--- config.mk ---
export PLATFORM = ihp-sg13g2
export DESIGN_NAME = mccoy_core
export DESIGN_NICKNAME = d
export VERILOG_FILES = /design/src/rtl/mccoy_core.sv
export SDC_FILE = /design/constraint.sdc
export NUM_CORES = 1
export LEC_CHECK = 0
export BUFFER_PORTS_ARGS = -buffer_cell sg13g2_buf_2
export CORE_UTILIZATION = 40
export CTS_BUF_LIST = sg13g2_buf_4
export DETAILED_ROUTE_END_ITERATION = 12
export PLACE_DENSITY_LB_ADDON = 0.12
export SYNTH_ARGS = -nofsm -noshare
export SYNTH_HDL_FRONTEND = slang
export SYNTH_SLANG_ARGS = --single-unit
--- constraint.sdc ---
create_clock -name clk -period 2.45 [get_ports clk]
set_input_delay 0.49 -clock clk [delete_from_list [all_inputs] [get_ports clk]]
set_output_delay 0.49 -clock clk [all_outputs]
set_load 0.02 [all_outputs]
--- src/rtl/mccoy_core.sv ---
// Accumulator core: FETCH accepts one instruction, EXEC retires it; 2 cycles per instruction.
// Backpressure: instr_ready is high only in FETCH and is low while reset is high.
module mccoy_core #(
   parameter int DATA_W = 8,
   parameter int REG_AW = 3,
   parameter int PC_W   = 8
) (
   input  logic                  clk,
   input  logic                  reset,
   input  logic [3+REG_AW-1:0]   instr,
   input  logic                  instr_valid,
   output logic                  instr_ready,
   output logic [PC_W-1:0]       pc,
   output logic [DATA_W-1:0]     x8,
   output logic                  carry,
   output logic                  retire
);

   localparam int NREGS = 2**REG_AW;

   typedef enum logic {FETCH, EXEC} state_t;

   state_t               state, state_nxt;
   logic [3+REG_AW-1:0]  ir;
   logic [DATA_W-1:0]    regs [NREGS];

   logic [2:0]           ir_op;
   logic [REG_AW-1:0]    ir_a;
   logic [DATA_W-1:0]    rd, imm;
   logic [DATA_W:0]      sum_r, sum_i;

   logic [PC_W-1:0]      pc_nxt;
   logic [DATA_W-1:0]    x8_nxt;
   logic                 carry_nxt;
   logic                 reg_wr;

   assign ir_op = ir[2:0];
   assign ir_a  = ir[3+REG_AW-1:3];
   assign rd    = regs[ir_a];
   assign imm   = DATA_W'(ir_a);
   assign sum_r = {1'b0, x8} + {1'b0, rd};
   assign sum_i = {1'b0, x8} + {1'b0, imm};

   assign instr_ready = (state == FETCH) && !reset;

   always_ff @(posedge clk or posedge reset) begin
      if (reset) state <= FETCH;
      else       state <= state_nxt;
   end

   always_comb begin
      state_nxt = state;
      case (state)
         FETCH:   if (instr_valid) state_nxt = EXEC;
         EXEC:    state_nxt = FETCH;
         default: state_nxt = FETCH;
      endcase
   end

   always_comb begin
      x8_nxt    = x8;
      carry_nxt = carry;
      pc_nxt    = pc + PC_W'(1);
      reg_wr    = 1'b0;
      case (ir_op)
         3'd0: {carry_nxt, x8_nxt} = sum_r;
         3'd1: {carry_nxt, x8_nxt} = sum_i;
         3'd2: x8_nxt = ~(x8 & rd);
         3'd3: x8_nxt = rd;
         3'd4: reg_wr = 1'b1;
         3'd5: x8_nxt = imm;
         3'd6: if (x8 == '0) pc_nxt = PC_W'(rd);
         3'd7: pc_nxt = PC_W'(x8);
         default: ;
      endcase
   end

   // Architectural state only moves on the edge that ends EXEC.
   always_ff @(posedge clk or posedge reset) begin
      if (reset) begin
         ir     <= '0;
         pc     <= '0;
         x8     <= '0;
         carry  <= 1'b0;
         retire <= 1'b0;
         for (int i = 0; i < NREGS; i++) regs[i] <= '0;
      end else begin
         retire <= 1'b0;
         if (state == FETCH && instr_valid) ir <= instr;
         if (state == EXEC) begin
            pc     <= pc_nxt;
            x8     <= x8_nxt;
            carry  <= carry_nxt;
            retire <= 1'b1;
            if (reg_wr) regs[ir_a] <= x8;
         end
      end
   end

endmodule

==> flow_summary.html, run 1 <==
<table>
<tr><th>Metric</th><th>Value</th></tr>
<tr><th colspan="2">Status</th></tr>
<tr><td>Run status</td><td>finished with violations</td></tr>
<tr><td>Failing checks</td><td>max-fanout violations</td></tr>
<tr><th colspan="2">Worst setup path</th></tr>
<tr><td>Critical path capture point type</td><td>flip-flop</td></tr>
<tr><td>Type of the worst setup path</td><td>reg2reg</td></tr>
<tr><td>Max FO, Critical Path</td><td>8</td></tr>
<tr><td>Worst path required time</td><td>roughly 2600 ps</td></tr>
<tr><td>WP data arrival</td><td>2310 ps</td></tr>
<tr><td>Critical Path Start Type</td><td>flip-flop</td></tr>
<tr><th colspan="2">Global routing</th></tr>
<tr><td>GR Util Metal3</td><td>0.124</td></tr>
<tr><td>Remaining global-route overflow</td><td>0</td></tr>
<tr><td>Initial antenna violation count</td><td>0</td></tr>
<tr><td>Number of global-route vias before repair</td><td>around 4200</td></tr>
<tr><td>Wire length of the first global-routing pass</td><td>roughly 29000 microns</td></tr>
<tr><td>Most crowded layer after global routing</td><td>Metal2</td></tr>
<tr><td>Metal2 track utilization from global routing</td><td>0.163</td></tr>
<tr><td>Pin count of the biggest net entering global routing</td><td>17</td></tr>
<tr><td>Overall routing resource usage</td><td>0.0707</td></tr>
<tr><td>Metal4 track demand over resource</td><td>0</td></tr>
<tr><th colspan="2">Logic synthesis</th></tr>
<tr><td>Synthesized flop and latch total</td><td>slightly below 90</td></tr>
<tr><td>Unique masters post-synth</td><td>39</td></tr>
<tr><td>Number of nets in the synthesized netlist</td><td>533</td></tr>
<tr><td>Most frequent cells after synthesis</td><td>sg13g2_dfrbpq_1, sg13g2_mux2_1, sg13g2_o21ai_1</td></tr>
<tr><td>Cell Area, Synth</td><td>9490 sq um</td></tr>
<tr><td>Number of cells produced by synthesis</td><td>524</td></tr>
<tr><td>Commonest register cell after synthesis</td><td>sg13g2_dfrbpq_1</td></tr>
<tr><td>Largest cells by area after synthesis</td><td>sg13g2_dfrbpq_1, sg13g2_mux2_1, sg13g2_o21ai_1</td></tr>
<tr><td>Sequential share of the synthesized area</td><td>0.460</td></tr>
<tr><td>Most instantiated library cell after synthesis</td><td>sg13g2_dfrbpq_1</td></tr>
<tr><td>Cell taking the most area after synthesis</td><td>sg13g2_dfrbpq_1</td></tr>
<tr><td>Yosys synthesis warning count</td><td>1</td></tr>
<tr><td>Top-area cell type share of the netlist area</td><td>0.460</td></tr>
<tr><td>Average instance area after synthesis</td><td>18.1 sq um</td></tr>
<tr><th colspan="2">Place</th></tr>
<tr><td>PortBufs</td><td>27</td></tr>
<tr><td>Final HPWL DP</td><td>between 10000 and 15000 microns</td></tr>
<tr><td>Gp weighted congestion</td><td>0.464</td></tr>
<tr><td>Placed cell areas</td><td>9540 sq um</td></tr>
<tr><td>Placed cell count</td><td>568</td></tr>
<tr><td>Worst Setup Slack post-DPL</td><td>336 ps</td></tr>
<tr><th colspan="2">Floorplan</th></tr>
<tr><td>Area enclosed by the die boundary</td><td>~36000 sq um</td></tr>
<tr><td>Number of tap cells added at floorplan</td><td>0</td></tr>
<tr><td>Core Box Area</td><td>23200 sq um</td></tr>
<tr><td>Initial cell density of the core</td><td>0.409</td></tr>
<tr><td>Floorplan row count</td><td>40</td></tr>
<tr><td>Boundary pin count</td><td>28</td></tr>
<tr><td>Width of the die</td><td>189 microns</td></tr>
<tr><td>Die height</td><td>189 microns</td></tr>
<tr><th colspan="2">STA</th></tr>
<tr><td>Number of setup violations in the final report</td><td>0</td></tr>
<tr><td>Final-layout setup total negative slack</td><td>0 ps</td></tr>
<tr><td>Pins over their fanout limit</td><td>1</td></tr>
<tr><td>Transition time of the tightest slew-check pin</td><td>between 300 and 400 ps</td></tr>
<tr><td>Final period util</td><td>0.870</td></tr>
<tr><td>Slew Limit Fails</td><td>0</td></tr>
<tr><td>Unrepaired setup endpoints after global routing</td><td>no</td></tr>
<tr><td>Final hold violation count</td><td>0</td></tr>
<tr><td>Worst hold slack across all endpoints</td><td>287 ps</td></tr>
<tr><td>Shortest clock period the worst path allows after layout</td><td>2130 ps</td></tr>
<tr><td>Worst clock skew on the final layout</td><td>approximately 6.5 ps</td></tr>
<tr><td>Post-route worst setup slack</td><td>318 ps</td></tr>
<tr><td>Maximum clock frequency</td><td>between 400 and 500 MHz</td></tr>
<tr><td>Tightest slew margin relative to the limit</td><td>0.864</td></tr>
<tr><th colspan="2">Power</th></tr>
<tr><td>Peak supply drop</td><td>about 0.0096 V</td></tr>
<tr><td>Power density over the cells</td><td>515 nW/um^2</td></tr>
<tr><td>Overall power of the completed layout</td><td>5.06 mW</td></tr>
<tr><td>Leakage power figure</td><td>881 nW</td></tr>
<tr><th colspan="2">Routing</th></tr>
<tr><td>DRC</td><td>0</td></tr>
<tr><td>Post-route antenna net violation count</td><td>0</td></tr>
<tr><td>First-iteration detailed-routing DRC count</td><td>roughly 200</td></tr>
<tr><td>Length of routed Metal4 wiring</td><td>about 220 microns</td></tr>
<tr><td>Total Metal3 wirelength after detailed routing</td><td>between 8000 and 9000 microns</td></tr>
<tr><td>Final wirelength</td><td>18200 microns</td></tr>
<tr><td>Detailed-router iteration count before antenna repair</td><td>5</td></tr>
<tr><td>Routed wirelength normalized by instance count</td><td>between 30 and 40 microns</td></tr>
<tr><td>Vias post-DR</td><td>3976</td></tr>
<tr><td>Number of vias per cell</td><td>~6.7</td></tr>
<tr><td>Wl on Metal2</td><td>9330 microns</td></tr>
<tr><th colspan="2">Clock network</th></tr>
<tr><td>TritonCTS clock tree</td><td>built</td></tr>
<tr><td>Clock net sink count</td><td>89</td></tr>
<tr><td>CTS root buf</td><td>sg13g2_buf_4</td></tr>
<tr><td>Worst-Skew Late Latency</td><td>310 ps</td></tr>
<tr><td>Bufs on Longest Clock Path</td><td>2</td></tr>
<tr><td>Clock edge transition at the registers on the reported setup and hold paths</td><td>approximately 50 ps</td></tr>
<tr><td>CTS HTree Levels</td><td>4</td></tr>
<tr><td>Cts-stage hold buffer count</td><td>0</td></tr>
<tr><td>Clock buffer count from CTS</td><td>17</td></tr>
<tr><td>Resized Gates After CTS</td><td>0</td></tr>
<tr><td>Number of buffers inserted by post-CTS setup repair</td><td>0</td></tr>
<tr><th colspan="2">Finish</th></tr>
<tr><td>Area of all placed cells without fillers</td><td>9820 sq um</td></tr>
<tr><td>Layout overhead on the synthesized area</td><td>3.54%</td></tr>
<tr><td>Layout cell share with drive strength beyond 1</td><td>0.117</td></tr>
<tr><td>Post-Route Utilization</td><td>0.423</td></tr>
<tr><td>Number of antenna repair diodes</td><td>0</td></tr>
<tr><td>Number of standard cells in the final layout excluding fillers</td><td>592</td></tr>
<tr><td>Number of nets in the layout</td><td>596</td></tr>
<tr><th colspan="2">Run</th></tr>
<tr><td>Max cap viols</td><td>0</td></tr>
<tr><th colspan="2">Worst hold path</th></tr>
<tr><td>Class of the most critical hold timing path</td><td>reg2reg</td></tr>
</table>
-- power by group --
group	total, mW	internal, mW	switching, mW
Combinational	1.59	0.715	0.873
Sequential	2.87	2.63	0.239
Clock	0.597	0.262	0.334
Total	5.06	3.61	1.45
-- path summary, 6_finish.rpt --
path                          from  endpoint  slack [ps]  depth (start not counted)
max                          ir[5]     x8[3]         320                         12
min                        regs[1]   regs[1]         290                          2
max reg2reg                  ir[5]     x8[3]         320                         12
min reg2reg                regs[1]   regs[1]         290                          2
max in group asynchronous    reset  regs[37]        1230                          5
min in group asynchronous    reset  regs[46]         500                          2
-- worst max-delay path, cell delays in order, from the launching register on --
cell	delay, ps
sg13g2_dfrbpq_1	280
sg13g2_buf_2	170
sg13g2_buf_1	180
sg13g2_mux2_1	200
sg13g2_a221oi_1	190
sg13g2_o21ai_1	170
sg13g2_buf_1	170
sg13g2_xnor2_1	120
sg13g2_xnor2_1	110
sg13g2_a221oi_1	190
sg13g2_nand2b_1	90
sg13g2_a21oi_1	80
sg13g2_a21oi_1	40
-- routing by layer --
layer	part of all wire	vias to the layer above
Metal5	0	-
Metal4	0.012	0
Metal3	0.48	52
Metal2	0.51	1882
Metal1	-	2042
-- sequential cells by signal, indices dropped and copies added (netlist names) --
signal and cells:
retire 1, state 1, pc 8, regs 64, x8 8, ir 6, carry 1
-- cell usage in the layout (no fill, tap or decap), types with 16 or more instances in the layout --
cell             instances
sg13g2_nand2_1          47
sg13g2_nor2_1           33
sg13g2_inv_1            22
sg13g2_buf_2            29
sg13g2_dfrbpq_1         89
sg13g2_a21oi_1          32
sg13g2_a221oi_1         16
sg13g2_mux2_1           60
sg13g2_buf_4            18
sg13g2_o21ai_1          52
sg13g2_buf_1            63
-- cell type report --
| type | count | area (sq um) |
|---|---|---|
| Sequential cell | 89 | 4360 |
| Clock buffer | 17 | 247 |
| Timing Repair Buffer | 93 | 735 |
| Multi-Input combinational cell | 367 | 4330 |
| Clock inverter | 7 | 38.1 |
| Fill cell | 1428 | 13400 |
| Inverter | 19 | 118 |
-- logic make-up (layout without fill, tap and decap cells) --
logic type	Yosys count	count (layout)	synth area share
buf+inv	68	136	0.0845
mux	73	73	0.155
flops	89	89	0.460
simple gates	151	151	0.136
compound gates	125	125	0.137
xor+xnor	18	18	0.0275
(Power assumes the default switching activity.)
==> run 2, diff against run 1 <==
BUFFER_PORTS_ARGS = not set   (was -buffer_cell sg13g2_buf_2)
CELL_PAD_IN_SITES_DETAIL_PLACEMENT = 1   (was not set)
CELL_PAD_IN_SITES_GLOBAL_PLACEMENT = 1   (was not set)
CTS_CLUSTER_DIAMETER = 100   (was not set)
DONT_BUFFER_PORTS = 1   (was not set)
==> run 2 against run 1 <==
Against the previous run: the flow still finishes with violations (max-fanout violations); utilization is 1.2 points lower; wire length is 6.6% higher; first-iteration DRC count is 21% lower; non-clock buffer count is 33 lower; clock power is 2% higher; critical path depth is 1 lower; final cell count is 5.6% lower; sequential cell count stayed put; critical endpoint is now x8[7]; largest power group unchanged.
==> flow_summary.html, run 2 (synthesis gave the netlist of run 1 again) <==
<table>
<tr><th>Metric</th><th>Value</th></tr>
<tr><th colspan="2">Status</th></tr>
<tr><td>Run status</td><td>finished with violations</td></tr>
<tr><td>Failing checks</td><td>max-fanout violations</td></tr>
<tr><th colspan="2">Clock network</th></tr>
<tr><td>Number of buffers inserted by post-CTS setup repair</td><td>0 (unchanged)</td></tr>
<tr><td>CTS HTree Levels</td><td>4 (unchanged)</td></tr>
<tr><td>Clock buffer count from CTS</td><td>17 (unchanged)</td></tr>
<tr><td>Clock edge transition at the registers on the reported setup and hold paths</td><td>50 ps (about the same)</td></tr>
<tr><td>Bufs on Longest Clock Path</td><td>2 (unchanged)</td></tr>
<tr><td>Clock net sink count</td><td>89 (unchanged)</td></tr>
<tr><td>TritonCTS clock tree</td><td>built</td></tr>
<tr><td>Cts-stage hold buffer count</td><td>0 (unchanged)</td></tr>
<tr><td>CTS root buf</td><td>sg13g2_buf_4</td></tr>
<tr><td>Resized Gates After CTS</td><td>0 (unchanged)</td></tr>
<tr><td>Worst-Skew Late Latency</td><td>310 ps (about the same)</td></tr>
<tr><th colspan="2">Worst setup path</th></tr>
<tr><td>WP data arrival</td><td>2430 ps (+120 ps)</td></tr>
<tr><td>Launch point of the worst reg-to-reg path</td><td>ir[4]</td></tr>
<tr><td>Critical register-to-register path endpoint</td><td>x8[7]</td></tr>
<tr><td>Flop-to-flop setup slack</td><td>210 ps (-100 ps)</td></tr>
<tr><td>Critical path's slowest cell</td><td>sg13g2_dfrbpq_1</td></tr>
<tr><td>Series of cell instances along the critical path</td><td>a22oi_1 &gt; a21oi_2 &gt; a21oi_1 &gt; nor2_1 &gt; nand4_1 &gt; nor2_1 &gt; xor2_1 &gt; a221oi_1 &gt; nand3b_1 &gt; a22oi_1 &gt; nor3_1</td></tr>
<tr><td>Critical Path Start Type</td><td>flip-flop</td></tr>
<tr><td>CP bufs+invs</td><td>0 (-3)</td></tr>
<tr><td>Type of the worst setup path</td><td>reg2reg</td></tr>
<tr><td>Depth of the most critical reg-to-reg path</td><td>11 (-1)</td></tr>
<tr><td>Largest incremental delay on the critical path</td><td>350 ps (+70 ps)</td></tr>
<tr><td>Critical Path Stages</td><td>11 (-1)</td></tr>
<tr><td>Worst path required time</td><td>2650 ps (+20 ps)</td></tr>
<tr><td>Max FO, Critical Path</td><td>7 (-1)</td></tr>
<tr><td>Critical path capture point type</td><td>flip-flop</td></tr>
<tr><td>Top Family by Delay on Critical Path</td><td>simple AND/OR/NAND/NOR gates</td></tr>
<tr><th colspan="2">Global routing</th></tr>
<tr><td>Number of global-route vias before repair</td><td>4278 (+1.3%)</td></tr>
<tr><td>Pin count of the biggest net entering global routing</td><td>17 (unchanged)</td></tr>
<tr><td>Remaining global-route overflow</td><td>0 (unchanged)</td></tr>
<tr><td>Overall routing resource usage</td><td>0.0762 (+0.00554)</td></tr>
<tr><td>Initial antenna violation count</td><td>0 (unchanged)</td></tr>
<tr><td>Wire length of the first global-routing pass</td><td>30500 microns (+6.5%)</td></tr>
<tr><th colspan="2">Power</th></tr>
<tr><td>Overall power of the completed layout</td><td>5.02 mW (-0.70%)</td></tr>
<tr><td>Share of total power in sequential cells</td><td>0.587 (+0.019)</td></tr>
<tr><td>Net switching component of the power</td><td>1.48 mW (+2.2%)</td></tr>
<tr><td>Peak supply drop</td><td>0.00488 V (-49%)</td></tr>
<tr><td>Proportion of power drawn by combinational gates</td><td>0.291 (-0.023)</td></tr>
<tr><td>Portion of total power attributed to the clock network</td><td>0.121 (+0.003)</td></tr>
<tr><td>Leakage power figure</td><td>853 nW (-3.2%)</td></tr>
<tr><td>Internal Pwr Total</td><td>3.54 mW (-1.9%)</td></tr>
<tr><td>Fraction of power spent switching nets</td><td>0.294 (+0.00840)</td></tr>
<tr><td>Power density over the cells</td><td>526 nW/um^2 (+2.1%)</td></tr>
<tr><th colspan="2">STA</th></tr>
<tr><td>Final hold violation count</td><td>0 (unchanged)</td></tr>
<tr><td>Tightest slew margin relative to the limit</td><td>0.832 (-0.0321)</td></tr>
<tr><td>Number of setup violations in the final report</td><td>0 (unchanged)</td></tr>
<tr><td>Shortest clock period the worst path allows after layout</td><td>2240 ps (+104 ps)</td></tr>
<tr><td>Slew Limit Fails</td><td>0 (unchanged)</td></tr>
<tr><td>Final-layout setup total negative slack</td><td>0 ps (unchanged)</td></tr>
<tr><td>Unrepaired setup endpoints after global routing</td><td>no</td></tr>
<tr><td>Maximum clock frequency</td><td>447 MHz (-4.7%)</td></tr>
<tr><td>Worst clock skew on the final layout</td><td>11.5 ps (+5.06 ps)</td></tr>
<tr><td>Final period util</td><td>0.913 (+0.0426)</td></tr>
<tr><td>Transition time of the tightest slew-check pin</td><td>422 ps (+80.6 ps)</td></tr>
<tr><td>Pins over their fanout limit</td><td>1 (unchanged)</td></tr>
<tr><th colspan="2">Routing</th></tr>
<tr><td>Final wirelength</td><td>19400 microns (+6.6%)</td></tr>
<tr><td>Number of vias per cell</td><td>7.03 (+4.7%)</td></tr>
<tr><td>Vias post-DR</td><td>3929 (-1.2%)</td></tr>
<tr><td>DRC</td><td>0 (unchanged)</td></tr>
<tr><td>Total Metal3 wirelength after detailed routing</td><td>9470 microns (+9.4%)</td></tr>
<tr><td>First-iteration detailed-routing DRC count</td><td>155 (-21%)</td></tr>
<tr><td>Post-route antenna net violation count</td><td>0 (unchanged)</td></tr>
<tr><td>Routed wirelength normalized by instance count</td><td>34.7 microns (+13%)</td></tr>
<tr><td>Length of routed Metal4 wiring</td><td>293 microns (+36%)</td></tr>
<tr><td>Wl on Metal2</td><td>9650 microns (+3.4%)</td></tr>
<tr><td>Detailed-router iteration count before antenna repair</td><td>4 (-1)</td></tr>
<tr><th colspan="2">Run</th></tr>
<tr><td>Max cap viols</td><td>0 (unchanged)</td></tr>
<tr><th colspan="2">Finish</th></tr>
<tr><td>Number of antenna repair diodes</td><td>0 (unchanged)</td></tr>
<tr><td>Number of nets in the layout</td><td>563 (-5.5%)</td></tr>
<tr><td>Layout filler cell count</td><td>1578 (+11%)</td></tr>
<tr><td>Layout overhead on the synthesized area</td><td>0.689%</td></tr>
<tr><td>Register name with the most flops</td><td>regs</td></tr>
<tr><td>Leading cell types in the layout, fill and taps excluded</td><td>sg13g2_dfrbpq_1, sg13g2_mux2_1, sg13g2_o21ai_1, sg13g2_buf_1, sg13g2_nand2_1</td></tr>
<tr><td>Flip-flop count of the largest register, all copies and words added</td><td>64 (unchanged)</td></tr>
<tr><td>Multi-input combinational cell area</td><td>4330 sq um (unchanged)</td></tr>
<tr><td>Leading cell type in the layout, fill and taps excluded</td><td>sg13g2_dfrbpq_1</td></tr>
<tr><td>Area used by sequential logic in the layout</td><td>4360 sq um (unchanged)</td></tr>
<tr><td>Largest registers ranked by flip-flop count</td><td>regs: 64 flops, pc: 8 flops, x8: 8 flops</td></tr>
<tr><td>Layout cell share with drive strength beyond 1</td><td>0.0841 (-0.0325)</td></tr>
<tr><th colspan="2">Floorplan</th></tr>
<tr><td>Floorplan row count</td><td>40 (unchanged)</td></tr>
<tr><td>Area enclosed by the die boundary</td><td>35700 sq um (unchanged)</td></tr>
<tr><td>Core Box Area</td><td>23200 sq um (unchanged)</td></tr>
<tr><td>Boundary pin count</td><td>28 (unchanged)</td></tr>
<tr><td>Width of the die</td><td>189 microns (unchanged)</td></tr>
<tr><td>Die height</td><td>189 microns (unchanged)</td></tr>
<tr><td>Initial cell density of the core</td><td>0.409 (unchanged)</td></tr>
<tr><td>Number of tap cells added at floorplan</td><td>0 (unchanged)</td></tr>
<tr><th colspan="2">Place</th></tr>
<tr><td>Final HPWL DP</td><td>15000 microns (+6.5%)</td></tr>
<tr><td>PortBufs</td><td>0 (-100%)</td></tr>
<tr><td>Gp weighted congestion</td><td>0.450 (-2.9%)</td></tr>
<tr><th colspan="2">Worst hold path</th></tr>
<tr><td>Hold Path Origin</td><td>instr[3]</td></tr>
<tr><td>Worst Hold Depth</td><td>2 (unchanged)</td></tr>
<tr><td>Worst Hold Endpoint</td><td>ir[3]</td></tr>
<tr><td>Class of the most critical hold timing path</td><td>in2reg</td></tr>
</table>
[run 2: area by class of cell]
| class | instances | area share |
|---|---|---|
| Clock buffer | 17 | 0.0258 |
| Clock inverter | 7 | 0.00399 |
| Inverter | 19 | 0.0123 |
| Timing Repair Buffer | 60 | 0.0486 |
| Sequential cell | 89 | 0.456 |
| Multi-Input combinational cell | 367 | 0.453 |
[run 2: metal layers]
metal,track usage,part of all wire,up-vias
Metal2,0.174,0.50,1889
Metal4,0,0.015,0
Metal3,0.135,0.49,53
Metal1,-,-,1987
Metal5,0,0,-
[run 2: how the worst max path moves through the flow]
stage	start	to	slack [ps]
6_report	ir[4]	x8[7]	210
4_1_cts	ir[5]	x8[6]	240
2_1_floorplan	reset	carry	210
3_5_place_dp	ir[4]	x8[7]	250
5_1_grt	ir[4]	x8[7]	20
3_3_place_gp	ir[5]	x8[6]	300
[run 2: per-stage QoR]
step,area [sq um],hold WS [ps],setup slack (ps),instances,util
after floorplan,9490,191,214,524,-
after global placement,9270,273,295,535,0.399
after detailed placement,9270,276,250,535,0.399
after CTS,9550,271,242,559,0.411
after global routing,9550,255,23.6,559,0.411
final,9550,284,213,559,0.411
[run 2: power groups by stage]
stage / combinational, mW / sequential (mW) / clock (mW)
after detailed placement: 1.46 / 2.99 / 0
after floorplan: 1.30 / 2.88 / 0
after global placement: 1.43 / 2.99 / 0
after global routing: 1.63 / 3.01 / 0.667
final: 1.46 / 2.95 / 0.610
after CTS: 1.47 / 2.96 / 0.619
==> run 3, diff against run 2 <==
REMOVE_ABC_BUFFERS = 1   (was not set)
==> run 3 against run 2 <==
Against the previous run: the run still ends with max-fanout violations unresolved; power increased by 1.5%; final cell count increased by 0.54%; sequential power about the same; worst hold slack got worse by 1.1 ps; via count increased by 2.4%; fmax increased by 1.8%; worst setup slack improved by 39 ps; die area unchanged; clock power about the same; combinational power increased by 5%; largest cell class unchanged.
==> flow_summary.html, run 3 (synthesis gave the netlist of run 1 again) <==
<table>
<tr><th>Metric</th><th>Value</th></tr>
<tr><th colspan="2">Worst setup path</th></tr>
<tr><td>Launch point of the worst reg-to-reg path</td><td>ir[4]</td></tr>
<tr><td>Top Family by Delay on Critical Path</td><td>compound AO/OA/AOI/OAI gates</td></tr>
<tr><td>Depth of the most critical reg-to-reg path</td><td>12 (+1)</td></tr>
<tr><td>Critical Path Start Type</td><td>flip-flop</td></tr>
<tr><td>Largest incremental delay on the critical path</td><td>330 ps (-20 ps)</td></tr>
<tr><td>Crit path from</td><td>ir[4]</td></tr>
<tr><td>WP data arrival</td><td>2370 ps (-60 ps)</td></tr>
<tr><td>Critical path capture point type</td><td>flip-flop</td></tr>
<tr><td>Critical path's slowest cell</td><td>sg13g2_dfrbpq_1</td></tr>
<tr><td>Timing endpoint of the critical path</td><td>x8[3]</td></tr>
<tr><td>Max FO, Critical Path</td><td>7 (unchanged)</td></tr>
<tr><td>Worst path required time</td><td>2630 ps (-20 ps)</td></tr>
<tr><td>Critical Path Stages</td><td>12 (+1)</td></tr>
<tr><td>Series of cell instances along the critical path</td><td>buf_1 &gt; mux2_1 &gt; and3_1 &gt; a221oi_1 &gt; o21ai_1 &gt; buf_1 &gt; o21ai_1 &gt; nand2_1 &gt; a221oi_1 &gt; nand2b_1 &gt; a21oi_1 &gt; a21oi_1</td></tr>
<tr><td>Flop-to-flop setup slack</td><td>250 ps (+40 ps)</td></tr>
<tr><td>Type of the worst setup path</td><td>reg2reg</td></tr>
<tr><td>Critical register-to-register path endpoint</td><td>x8[3]</td></tr>
<tr><td>CP bufs+invs</td><td>2 (+2)</td></tr>
<tr><th colspan="2">Global routing</th></tr>
<tr><td>Overall routing resource usage</td><td>0.0796 (+0.00341)</td></tr>
<tr><td>Initial antenna violation count</td><td>0 (unchanged)</td></tr>
<tr><td>Remaining global-route overflow</td><td>0 (unchanged)</td></tr>
<tr><td>Pin count of the biggest net entering global routing</td><td>17 (unchanged)</td></tr>
<tr><td>Wire length of the first global-routing pass</td><td>31600 microns (+3.6%)</td></tr>
<tr><td>Number of global-route vias before repair</td><td>4313 (+0.82%)</td></tr>
<tr><th colspan="2">Routing</th></tr>
<tr><td>Final wirelength</td><td>20900 microns (+7.9%)</td></tr>
<tr><td>DRC</td><td>0 (unchanged)</td></tr>
<tr><td>Routed wirelength normalized by instance count</td><td>37.3 microns (+7.3%)</td></tr>
<tr><td>Wl on Metal2</td><td>10800 microns (+12%)</td></tr>
<tr><td>Number of vias per cell</td><td>7.16 (+1.8%)</td></tr>
<tr><td>Detailed-router iteration count before antenna repair</td><td>4 (unchanged)</td></tr>
<tr><td>First-iteration detailed-routing DRC count</td><td>212 (+37%)</td></tr>
<tr><td>Post-route antenna net violation count</td><td>0 (unchanged)</td></tr>
<tr><td>Total Metal3 wirelength after detailed routing</td><td>10000 microns (+5.6%)</td></tr>
<tr><td>Vias post-DR</td><td>4023 (+2.4%)</td></tr>
<tr><td>Length of routed Metal4 wiring</td><td>128 microns (-56%)</td></tr>
<tr><th colspan="2">STA</th></tr>
<tr><td>Slew Limit Fails</td><td>0 (unchanged)</td></tr>
<tr><td>Pins over their fanout limit</td><td>1 (unchanged)</td></tr>
<tr><td>Final hold violation count</td><td>0 (unchanged)</td></tr>
<tr><td>Worst clock skew on the final layout</td><td>9.42 ps (-2.11 ps)</td></tr>
<tr><td>Maximum clock frequency</td><td>455 MHz (+1.8%)</td></tr>
<tr><td>Final period util</td><td>0.897 (-0.0158)</td></tr>
<tr><td>Final-layout setup total negative slack</td><td>0 ps (unchanged)</td></tr>
<tr><td>Transition time of the tightest slew-check pin</td><td>423 ps (+1.02 ps)</td></tr>
<tr><td>Shortest clock period the worst path allows after layout</td><td>2200 ps (-38.8 ps)</td></tr>
<tr><td>Unrepaired setup endpoints after global routing</td><td>no</td></tr>
<tr><td>Number of setup violations in the final report</td><td>0 (unchanged)</td></tr>
<tr><td>Tightest slew margin relative to the limit</td><td>0.831 (about the same)</td></tr>
<tr><th colspan="2">Status</th></tr>
<tr><td>Run status</td><td>finished with violations</td></tr>
<tr><td>Failing checks</td><td>max-fanout violations</td></tr>
<tr><th colspan="2">Place</th></tr>
<tr><td>Gp weighted congestion</td><td>0.474 (+5.2%)</td></tr>
<tr><td>PortBufs</td><td>0 (unchanged)</td></tr>
<tr><td>Final HPWL DP</td><td>16000 microns (+6.4%)</td></tr>
<tr><th colspan="2">Clock network</th></tr>
<tr><td>Clock edge transition at the registers on the reported setup and hold paths</td><td>50 ps (about the same)</td></tr>
<tr><td>Cts-stage hold buffer count</td><td>0 (unchanged)</td></tr>
<tr><td>Worst-Skew Late Latency</td><td>310 ps (about the same)</td></tr>
<tr><td>CTS root buf</td><td>sg13g2_buf_4</td></tr>
<tr><td>Number of buffers inserted by post-CTS setup repair</td><td>0 (unchanged)</td></tr>
<tr><td>Clock net sink count</td><td>89 (unchanged)</td></tr>
<tr><td>Resized Gates After CTS</td><td>0 (unchanged)</td></tr>
<tr><td>CTS HTree Levels</td><td>4 (unchanged)</td></tr>
<tr><td>Clock buffer count from CTS</td><td>17 (unchanged)</td></tr>
<tr><td>Bufs on Longest Clock Path</td><td>2 (unchanged)</td></tr>
<tr><td>TritonCTS clock tree</td><td>built</td></tr>
<tr><th colspan="2">Floorplan</th></tr>
<tr><td>Initial cell density of the core</td><td>0.409 (unchanged)</td></tr>
<tr><td>Width of the die</td><td>189 microns (unchanged)</td></tr>
<tr><td>Boundary pin count</td><td>28 (unchanged)</td></tr>
<tr><td>Number of tap cells added at floorplan</td><td>0 (unchanged)</td></tr>
<tr><td>Die height</td><td>189 microns (unchanged)</td></tr>
<tr><td>Area enclosed by the die boundary</td><td>35700 sq um (unchanged)</td></tr>
<tr><td>Floorplan row count</td><td>40 (unchanged)</td></tr>
<tr><td>Core Box Area</td><td>23200 sq um (unchanged)</td></tr>
<tr><th colspan="2">Finish</th></tr>
<tr><td>Register name with the most flops</td><td>regs</td></tr>
<tr><td>Leading cell type in the layout, fill and taps excluded</td><td>sg13g2_dfrbpq_1</td></tr>
<tr><td>Number of antenna repair diodes</td><td>0 (unchanged)</td></tr>
<tr><td>Post-Route Utilization</td><td>0.411 (about the same)</td></tr>
<tr><td>Leading cell types in the layout, fill and taps excluded</td><td>sg13g2_dfrbpq_1, sg13g2_buf_1, sg13g2_mux2_1</td></tr>
<tr><td>Number of nets in the layout</td><td>566 (+0.53%)</td></tr>
<tr><td>Layout overhead on the synthesized area</td><td>0.650% (about the same)</td></tr>
<tr><td>Largest registers ranked by flip-flop count</td><td>regs: 64 flops, pc: 8 flops, x8: 8 flops</td></tr>
<tr><td>Flip-flop count of the largest register, all copies and words added</td><td>64 (unchanged)</td></tr>
<tr><td>Layout filler cell count</td><td>1576 (-0.13%)</td></tr>
<tr><td>Layout cell share with drive strength beyond 1</td><td>0.0730 (-0.0111)</td></tr>
<tr><th colspan="2">Worst hold path</th></tr>
<tr><td>Class of the most critical hold timing path</td><td>in2reg</td></tr>
<tr><th colspan="2">Run</th></tr>
<tr><td>Max cap viols</td><td>0 (unchanged)</td></tr>
<tr><th colspan="2">Power</th></tr>
<tr><td>Overall power of the completed layout</td><td>5.10 mW (+1.5%)</td></tr>
<tr><td>Power density over the cells</td><td>534 nW/um^2 (+1.6%)</td></tr>
<tr><td>Leakage power figure</td><td>853 nW (about the same)</td></tr>
<tr><td>Peak supply drop</td><td>0.00741 V (+52%)</td></tr>
</table>
[run 3: area by class of cell]
cell class / count / area, sq um / share of cell area
timing repair buffer: 63 / 461 / 0.0483
sequential: 89 / 4360 / 0.457
multi-input combinational: 367 / 4330 / 0.453
clock inverter: 7 / 38.1 / 0.00399
inverter: 19 / 118 / 0.0124
clock buffer: 17 / 247 / 0.0258
[run 3: per-stage QoR]
step	setup slack, ps	std cells	hold slack, ps	cell area [sq um]
finish	252	562	283	9550
global route	76.5	562	248	9550
CTS	250	562	264	9550
detailed placement	270	538	280	9260
global placement	364	538	273	9260
floorplan	214	475	261	8800
[run 3: worst min path at each step]
stage	start	endpoint	slack, ps	depth (start not counted)
3_5_place_dp	regs[20]	regs[20]	280	2
5_1_grt	instr[3]	ir[3]	250	2
3_3_place_gp	regs[18]	regs[18]	270	2
2_1_floorplan	regs[2]	regs[2]	260	2
6_report	instr[3]	ir[3]	280	2
4_1_cts	instr[3]	ir[3]	260	2
[run 3: per-layer routing]
layer | GRT usage | share of wire | vias up
Metal5 | 0 | 0 | -
Metal4 | 0 | 0.0061 | 0
Metal3 | 0.134 | 0.48 | 34
Metal2 | 0.190 | 0.52 | 2002
Metal1 | - | - | 1987
[run 3: where the power goes]
group	internal, mW	switching, mW	total (mW)
Combinational	0.650	0.888	1.54
Sequential	2.63	0.320	2.95
Clock	0.262	0.344	0.607
